==> config.mk <==
export PLATFORM = asap7
export DESIGN_NAME = pic_cycle_sequencer
export DESIGN_NICKNAME = d
export VERILOG_FILES = /design/src/rtl/pic_core_pkg.sv /design/src/rtl/pic_q_counter.sv /design/src/rtl/pic_cycle_sequencer.sv
export SDC_FILE = /design/constraint.sdc
export NUM_CORES = 1
export LEC_CHECK = 0
export BUFFER_PORTS_ARGS = -buffer_cell BUFx2_ASAP7_75t_R
export CORE_AREA = 1 1 5.1 5.3
export CORNER = TC
export DETAILED_ROUTE_END_ITERATION = 10
export DIE_AREA = 0 0 6.1 6.3
export PLACE_DENSITY = 0.81
export SKIP_CTS_REPAIR_TIMING = 1
export SYNTH_ARGS = -nofsm -noshare
export SYNTH_HDL_FRONTEND = slang
export SYNTH_SLANG_ARGS = --single-unit
==> constraint.sdc <==
# times in ps, capacitances in fF
create_clock -name clk -period 293 [get_ports clk]
set_input_delay 87.9 -clock clk [delete_from_list [all_inputs] [get_ports clk]]
set_output_delay 87.9 -clock clk [all_outputs]
set_load 1 [all_outputs]
==> src/rtl/pic_core_pkg.sv <==
// Shared encodings for the PIC16F core: Q-phase values, sequencer states, cycle length.
package pic_core_pkg;

  // Clocks per instruction cycle.
  localparam int unsigned CycleLen = 4;
  localparam int unsigned PhaseW   = $clog2(CycleLen);

  typedef enum logic [PhaseW-1:0] {
    PhQ1 = 2'd0,
    PhQ2 = 2'd1,
    PhQ3 = 2'd2,
    PhQ4 = 2'd3
  } phase_e;

  typedef enum logic [1:0] {
    StFill  = 2'd0,
    StRun   = 2'd1,
    StSleep = 2'd2
  } seq_state_e;

endpackage

==> src/rtl/pic_q_counter.sv <==
// Free-running Q1..Q4 phase counter with clock enable and hold, plus one-hot phase strobes.
module pic_q_counter
  import pic_core_pkg::*;
(
  input  logic              clk,
  input  logic              rst,
  input  logic              en,
  input  logic              hold,
  output logic [PhaseW-1:0] q,
  output logic              q1_stb,
  output logic              q2_stb,
  output logic              q3_stb,
  output logic              q4_stb
);

  logic [PhaseW-1:0] q_q;
  logic [PhaseW-1:0] q_d;
  logic              stb_gate;

  // Next phase: advance mod CycleLen only when enabled and not held.
  always_comb begin
    q_d = q_q;
    if (en && !hold) begin
      q_d = q_q + PhaseW'(1);
    end
  end

  // Phase register.
  always_ff @(posedge clk or posedge rst) begin
    if (rst) begin
      q_q <= PhaseW'(PhQ1);
    end else begin
      q_q <= q_d;
    end
  end

  assign q = q_q;

  // Strobes read low while in reset, frozen or held.
  always_comb begin
    stb_gate = en && !hold && !rst;
    q1_stb   = stb_gate && (q_q == PhQ1);
    q2_stb   = stb_gate && (q_q == PhQ2);
    q3_stb   = stb_gate && (q_q == PhQ3);
    q4_stb   = stb_gate && (q_q == PhQ4);
  end

endmodule

==> src/rtl/pic_cycle_sequencer.sv <==
// PIC16F instruction-cycle sequencer: Q-phasing, fetch/PC strobes, forced-NOP insertion, SLEEP.
module pic_cycle_sequencer
  import pic_core_pkg::*;
#(
  parameter int unsigned FILL_CYCLES = 1,
  parameter int unsigned FILL_W      = 2
) (
  input  logic       clk,
  input  logic       rst,
  input  logic       en,
  input  logic       branch_taken,
  input  logic       skip_req,
  input  logic       sleep_req,
  input  logic       wake,
  output logic [1:0] q,
  output logic       q1_stb,
  output logic       q2_stb,
  output logic       q3_stb,
  output logic       q4_stb,
  output logic       instr_rd_en,
  output logic       incr_pc_en,
  output logic       pc_load_en,
  output logic       exec_valid,
  output logic       sleeping
);

  localparam logic [FILL_W-1:0] FillLast = FILL_W'(FILL_CYCLES - 1);

  seq_state_e        state_q, state_d;
  logic              exec_valid_q, exec_valid_d;
  logic [FILL_W-1:0] fill_cnt_q, fill_cnt_d;
  logic              q4_edge;
  logic              load_now;

  assign sleeping   = (state_q == StSleep);
  assign exec_valid = exec_valid_q;

  pic_q_counter u_q_counter (
    .clk    (clk),
    .rst    (rst),
    .en     (en),
    .hold   (sleeping),
    .q      (q),
    .q1_stb (q1_stb),
    .q2_stb (q2_stb),
    .q3_stb (q3_stb),
    .q4_stb (q4_stb)
  );

  // Next-state: exec qualification is decided only on the Q4 edge; wake may come at any edge.
  always_comb begin
    state_d      = state_q;
    exec_valid_d = exec_valid_q;
    fill_cnt_d   = fill_cnt_q;
    q4_edge      = en && (q == PhQ4) && (state_q != StSleep);
    unique case (state_q)
      StFill: begin
        if (q4_edge) begin
          if (fill_cnt_q == FillLast) begin
            state_d      = StRun;
            exec_valid_d = 1'b1;
          end else begin
            fill_cnt_d   = fill_cnt_q + FILL_W'(1);
            exec_valid_d = 1'b0;
          end
        end
      end
      StRun: begin
        if (q4_edge) begin
          // A forced NOP never branches, skips or sleeps; branch > skip > sleep.
          if (exec_valid_q && branch_taken) begin
            exec_valid_d = 1'b0;
          end else if (exec_valid_q && skip_req) begin
            exec_valid_d = 1'b0;
          end else if (exec_valid_q && sleep_req) begin
            state_d      = StSleep;
            exec_valid_d = 1'b0;
          end else begin
            exec_valid_d = 1'b1;
          end
        end
      end
      StSleep: begin
        // The word prefetched before SLEEP executes on wake.
        if (en && wake) begin
          state_d      = StRun;
          exec_valid_d = 1'b1;
        end
      end
      default: begin
        state_d      = StFill;
        exec_valid_d = 1'b0;
      end
    endcase
  end

  // Sequencer state registers.
  always_ff @(posedge clk or posedge rst) begin
    if (rst) begin
      state_q      <= StFill;
      exec_valid_q <= 1'b0;
      fill_cnt_q   <= '0;
    end else begin
      state_q      <= state_d;
      exec_valid_q <= exec_valid_d;
      fill_cnt_q   <= fill_cnt_d;
    end
  end

  // Fetch/PC strobes: every Q4 outside SLEEP fetches at the pre-update PC.
  always_comb begin
    instr_rd_en = 1'b0;
    incr_pc_en  = 1'b0;
    pc_load_en  = 1'b0;
    load_now    = exec_valid_q && branch_taken && (state_q == StRun);
    if (q4_edge && !rst) begin
      instr_rd_en = 1'b1;
      pc_load_en  = load_now;
      incr_pc_en  = !load_now;
    end
  end

endmodule

==> run metrics, run 1 <==
total track usage=0.0513; Worst Path Required=205 ps; Slew Limit Fails=0; total grt overflow=0; worst path bufs/invs=1; maxcap violations=0; RSZ-0062 raised after global routing=yes; R2R setup slack=61 ps; clock buffer depth=2; Multi-input gate area=3.56 um2; register area share after synthesis=0.386; max incr delay on CP=76 ps; Antenna Nets Post-Route=0; vias=595; DR DRC count=0; synthesized-area fraction occupied by adder cells=0; number of synthesized register bits=7; min Tclk post-route=305 ps; Tightest Pin Transition=51.6 ps; P&R area growth vs syn=49.9%; Fmax=3.28 GHz; endpoints failing setup=7; Num CTS Buffers=3; violated checks=negative setup slack; VDD IR max=0.00389 V; final hold violation count=0; num rows=15; core box area=16.4 um2; Slew headroom=0.839; final instance area=10.3 um2; share of the synthesized area in the top cell type=0.386; root buffer cell=BUFx2; fillcell total=105; crit-path leading delay family=simple AND/OR/NAND/NOR gates; Placement Cell Area=9.43 um2; Critical Path Fanout Max=5; Max Clock Skew=2.42 ps; GPL Wtd Cong=0.463; fraction of layout cells with a size suffix above 1=0.478; vias per cell=4.96; Port Buf Inserts=17; Clk Latency, worst-skew pair=38 ps; Final Core Density=0.628; die width=6.10 um; setup ws final=-12.0 ps; total wire length=151 um; most common cell in the synthesized netlist=INVx1; Simple-Gate Fraction of Synth Area=0.291; DP HPWL=121 um; CP Capture Type=output port; Post-Syn Area=6.87 um2; largest family of logic cells by synthesized area=simple AND/OR/NAND/NOR gates; worst r2r path cells=5; xor/xnor cell area share of the yosys netlist=0.0701; worst reg2reg path startpoint=state_q[1]$_DFFE_PP0P_; DR pass1 iterations=2; crit start category=flop; CP arrival=217 ps; top post-synthesis cells by count=INVx1 (9), DFFASRHQNx1 (7), OR3x1 (5); clock sinks=7; TNS Setup=-62.4 ps; Yosys warning count=1; via count of the first global-routing pass=602; register area=2.65 um2; worst r2r dst=fill_cnt_q[1]$_DFFE_PP0P_; final hold slack=58.9 ps; initial core utilization=0.419; Mapped Cells=55; asr flop ratio synth=1.00; initial drt markers=1; Hold Crit Class=in2async; Synth Flop Type=DFFASRHQNx1; H-tree Lvls=1; drt wl/cell=1.26 um; Chip Height=6.30 um; slowest stage cell, crit path=DFFASRHQNx1; top cell type by total area after synthesis=DFFASRHQNx1; total power=0.000175 W; PD cells=17000 nW/um2; ant diodes=0; CTS tree=done; Tcrit/Tclk final=1.04; status=finished, violations left; Setup CP Type=reg2out; first-pass GRT wire length=243 um; cell-by-cell listing of the critical path=AND2x2 > NOR2x1 > AND4x1 > BUFx2; Synth cell types=23; Total Nets Final=98; top post-synthesis cells by area=DFFASRHQNx1 (39%), OR3x1 (6.4%), INVx1 (5.7%), AND2x2 (5.1%), XNOR2x2 (4.7%); IO Pins=18; complex-gate fraction of the synthesized area=0.157; Syn Area/Cell=0.125 um2; Clock Pin Slew Worst Setup and Hold Paths=16 ps; pin count of the biggest net entering global routing=7; area of the die=38.4 um2; Pleak=7.85 nW
[flip-flops by register name, indices dropped and copies added (netlist names)]
name,cells
fill_cnt_q,2
state_q,2
exec_valid,1
u_q_counter.q,2
[per-layer routing]
layer / routed length, um / global-route usage / vias to the layer above
M4: 10 / 0.0172 / 11
M2: 56 / 0.0964 / 307
M7: 0 / 0 / -
M3: 77 / 0.102 / 31
M6: 0 / 0 / 0
M5: 7 / 0.0359 / 0
M1: - / - / 246
[cell type report]
class                   count  area share
flip-flops and latches      7       0.258
tie cells                   7      0.0297
repair buffers             27       0.208
multi-input cells          35       0.346
well taps                  30      0.0850
inverters                  10      0.0453
clock buffers               4      0.0283
[stage by stage]
stage / cells / worst slack [ps]
3_3_place_gp: 110 / -6.92
3_5_place_dp: 110 / -7.96
6_report: 120 / -12.0
5_1_grt: 120 / -20.8
2_1_floorplan: 61 / 1.02
4_1_cts: 114 / -18.4
[power breakdown]
part	switching, W	internal [W]	leakage (nW)
Clock	0.0000106	0.0000137	0.273
Combinational	0.0000389	0.0000532	6.36
Sequential	0.0000124	0.0000458	1.22
[logic make-up (layout without fill, tap and decap cells)]
group,after synthesis,after routing
AND/OR/NAND/NOR,22,22
buffers and inverters,12,41
AO/OA/AOI/OAI,10,10
flip-flops,7,7
XOR/XNOR,3,3
other,1,7
[how the worst max path moves through the flow]
stage,from,to,slack (ps),cells past startpoint
finish,state_q[0]$_DFFE_PP0P_,q3_stb,-12,4
global route,state_q[0]$_DFFE_PP0P_,q1_stb,-21,4
CTS,u_q_counter.q[1]$_DFFE_PP0P_,incr_pc_en,-18,4
detailed placement,en,incr_pc_en,-8,6
global placement,en,incr_pc_en,-7,6
floorplan,en,q4_stb,1,6
[layout by cell type, fill, tap and decap left out]
master	count
BUFx2	19
BUFx3	12
INVx1	8
DFFASRHQNx1	7
TIEHIx1	7
OR3x1	5
AND2x2	4
AO21x1	3
NOR2x1	3
AND4x1	3
AND3x1	3
INVx2	2
XNOR2x2	2
OAI21x1	2
OR4x1	2
NAND2x1	1
OR2x2	1
AO32x1	1
XOR2x2	1
AOI21x1	1
OA21x2	1
OA211x2	1
AO22x1	1
[worst reg2reg max path: stages, from the launching register on]
cell	delay [ps]
DFFASRHQNx1	61
INVx1	18
BUFx3	25
OR3x1	40
OR3x1	37
XOR2x2	35
Note: power is estimated with default switching activity, not from simulation.
==> run 2: changes to the inputs <==
==> constraint.sdc (replaced) <==
# times in ps, capacitances in fF
create_clock -name clk -period 360 [get_ports clk]
set_input_delay 108 -clock clk [delete_from_list [all_inputs] [get_ports clk]]
set_output_delay 108 -clock clk [all_outputs]
set_load 1 [all_outputs]
==> run metrics, run 2 (synthesized netlist as in run 1, its figures left out) <==
final hold violation count=0 (unchanged); worst r2r dst=fill_cnt_q[1]$_DFFE_PP0P_ (unchanged); DR pass1 iterations=2 (unchanged); pin count of the biggest net entering global routing=7 (unchanged); GPL Wtd Cong=0.472 (was 0.463); PD cells=13700 nW/um2 (was 17000 nW/um2); P&R area growth vs syn=39.1% (was 49.9%); endpoints failing setup=0 (was 7); first-pass GRT wire length=230 um (was 243 um); Clock Pin Slew Worst Setup and Hold Paths=15 ps (was 16 ps); most frequent cells in the layout=BUFx2 (21), INVx1 (9), DFFASRHQNx1 (7), TIEHIx1 (7), OR3x1 (5) (was BUFx2 (19), BUFx3 (12), INVx1 (8), DFFASRHQNx1 (7), TIEHIx1 (7)); total wire length=133 um (was 151 um); Pleak=6.65 nW (was 7.85 nW); Setup CP Type=in2out (was reg2out); Chip Height=6.30 um (unchanged); Worst Path Required=252 ps (was 205 ps); M2 WL=55 um (was 56 um); IO Pins=18 (unchanged); Top cell by count, worst path=BUFx2; Crit path depth=6 (was 4); initial core utilization=0.419 (unchanged); H-tree Lvls=1 (unchanged); total power=0.000131 W (was 0.000175 W); cell-by-cell listing of the critical path=BUFx2 > INVx2 > OR3x1 > OR4x1 > INVx1 > BUFx2 (was AND2x2 > NOR2x1 > AND4x1 > BUFx2); area of the die=38.4 um2 (unchanged); via count of the first global-routing pass=530 (was 602); clock sinks=7 (unchanged); initial drt markers=12 (was 1); total grt overflow=0 (unchanged); worst setup path endpoint=incr_pc_en (was q3_stb); status=finished clean (was finished, violations left); num rows=15 (unchanged); total track usage=0.0468 (was 0.0513); DR WL M3=54 um (was 77 um); setup ws final=10.9 ps (was -12.0 ps); Max Clock Skew=1.95 ps (was 2.42 ps); Total Nets Final=90 (was 98); Slew headroom=0.842 (was 0.839); Critical Path Fanout Max=5 (unchanged); min Tclk post-route=349 ps; vias per cell=4.76 (was 4.96); final hold slack=73.4 ps (was 58.9 ps); TNS Setup=0 ps (was -62.4 ps); Tightest Pin Transition=50.5 ps (was 51.6 ps); Antenna Nets Post-Route=0 (unchanged); worst path bufs/invs=4 (was 1); root buffer cell=BUFx2 (unchanged); maxcap violations=0 (unchanged); crit start category=primary input (was flop); VDD IR max=0.00244 V (was 0.00389 V); drt wl/cell=1.19 um (was 1.26 um); core box area=16.4 um2 (unchanged); fillcell total=100 (was 105); M4 wire length=15 um (was 10 um); slowest stage cell, crit path=OR4x1 (was DFFASRHQNx1); vias=533 (was 595); CP arrival=241 ps (was 217 ps); worst reg2reg path startpoint=u_q_counter.q[1]$_DFFE_PP0P_ (was state_q[1]$_DFFE_PP0P_); Clk Latency, worst-skew pair=37 ps (was 38 ps); Slew Limit Fails=0 (unchanged); Port Buf Inserts=17 (unchanged); final instance area=9.55 um2 (was 10.3 um2); clock buffer depth=2 (unchanged); max incr delay on CP=39 ps (was 76 ps); Fmax=2.86 GHz; crit path launch=en (was state_q[0]$_DFFE_PP0P_); RSZ-0062 raised after global routing=no (was yes); crit-path leading delay family=simple AND/OR/NAND/NOR gates (unchanged); worst r2r path cells=4 (was 5); DR DRC count=0 (unchanged); Placement Cell Area=9.26 um2 (was 9.43 um2); die width=6.10 um (unchanged); most common cell after layout, fill and taps aside=BUFx2 (unchanged); R2R setup slack=128 ps (was 61 ps); CP Capture Type=output port (unchanged); fraction of layout cells with a size suffix above 1=0.415 (was 0.478); Tcrit/Tclk final=0.970; Hold Crit Class=reg2reg (was in2async); DP Worst Slack=11.9 ps (was -7.96 ps); ant diodes=0 (unchanged); Num CTS Buffers=3 (unchanged); CTS tree=done (unchanged); DP HPWL=112 um (was 121 um)
[run 2: cell count changes in the layout (fill, tap and decap cells not counted)]
cell	change
BUFx2	+2
BUFx3	-10
INVx2	-1
INVx1	+1
[run 2: cell type report]
| type | instances | area (um2) | area share |
|---|---|---|---|
| multi-input combinational | 35 | 3.56 | 0.373 |
| sequential | 7 | 2.65 | 0.278 |
| timing repair buffer | 19 | 1.41 | 0.148 |
| tap | 30 | 0.875 | 0.0916 |
| inverter | 10 | 0.452 | 0.0473 |
| tie | 7 | 0.306 | 0.0321 |
| clock buffer | 4 | 0.292 | 0.0305 |
[run 2: report_power, final]
group	internal (W)	total [W]	switching (W)	leakage (nW)
Sequential	0.0000373	0.0000486	0.0000113	1.22
Clock	0.0000112	0.0000193	0.00000816	0.273
Combinational	0.0000354	0.0000627	0.0000272	5.15
[run 2: through the flow]
stage               utilization  cells
CTS                       0.582    112
global placement          0.564    108
global route              0.582    112
detailed placement        0.564    108
floorplan                     -     61
finish                    0.582    112
[run 2: worst min path at each step]
stage	start	depth (start not counted)	slack (ps)	to
after floorplan	fill_cnt_q[1]$_DFFE_PP0P_	1	71	fill_cnt_q[1]$_DFFE_PP0P_
after global placement	fill_cnt_q[1]$_DFFE_PP0P_	1	73	fill_cnt_q[1]$_DFFE_PP0P_
after detailed placement	fill_cnt_q[1]$_DFFE_PP0P_	1	74	fill_cnt_q[1]$_DFFE_PP0P_
after CTS	fill_cnt_q[1]$_DFFE_PP0P_	1	73	fill_cnt_q[1]$_DFFE_PP0P_
after global routing	fill_cnt_q[1]$_DFFE_PP0P_	1	75	fill_cnt_q[1]$_DFFE_PP0P_
final	fill_cnt_q[1]$_DFFE_PP0P_	1	73	fill_cnt_q[1]$_DFFE_PP0P_
[run 2: layer usage]
layer	global-route usage	vias up	share of wire
M7	0	-	0
M6	0	0	0
M5	0.0294	0	0.060
M4	0.0206	10	0.11
M3	0.0757	26	0.41
M2	0.109	267	0.41
M1	-	230	-
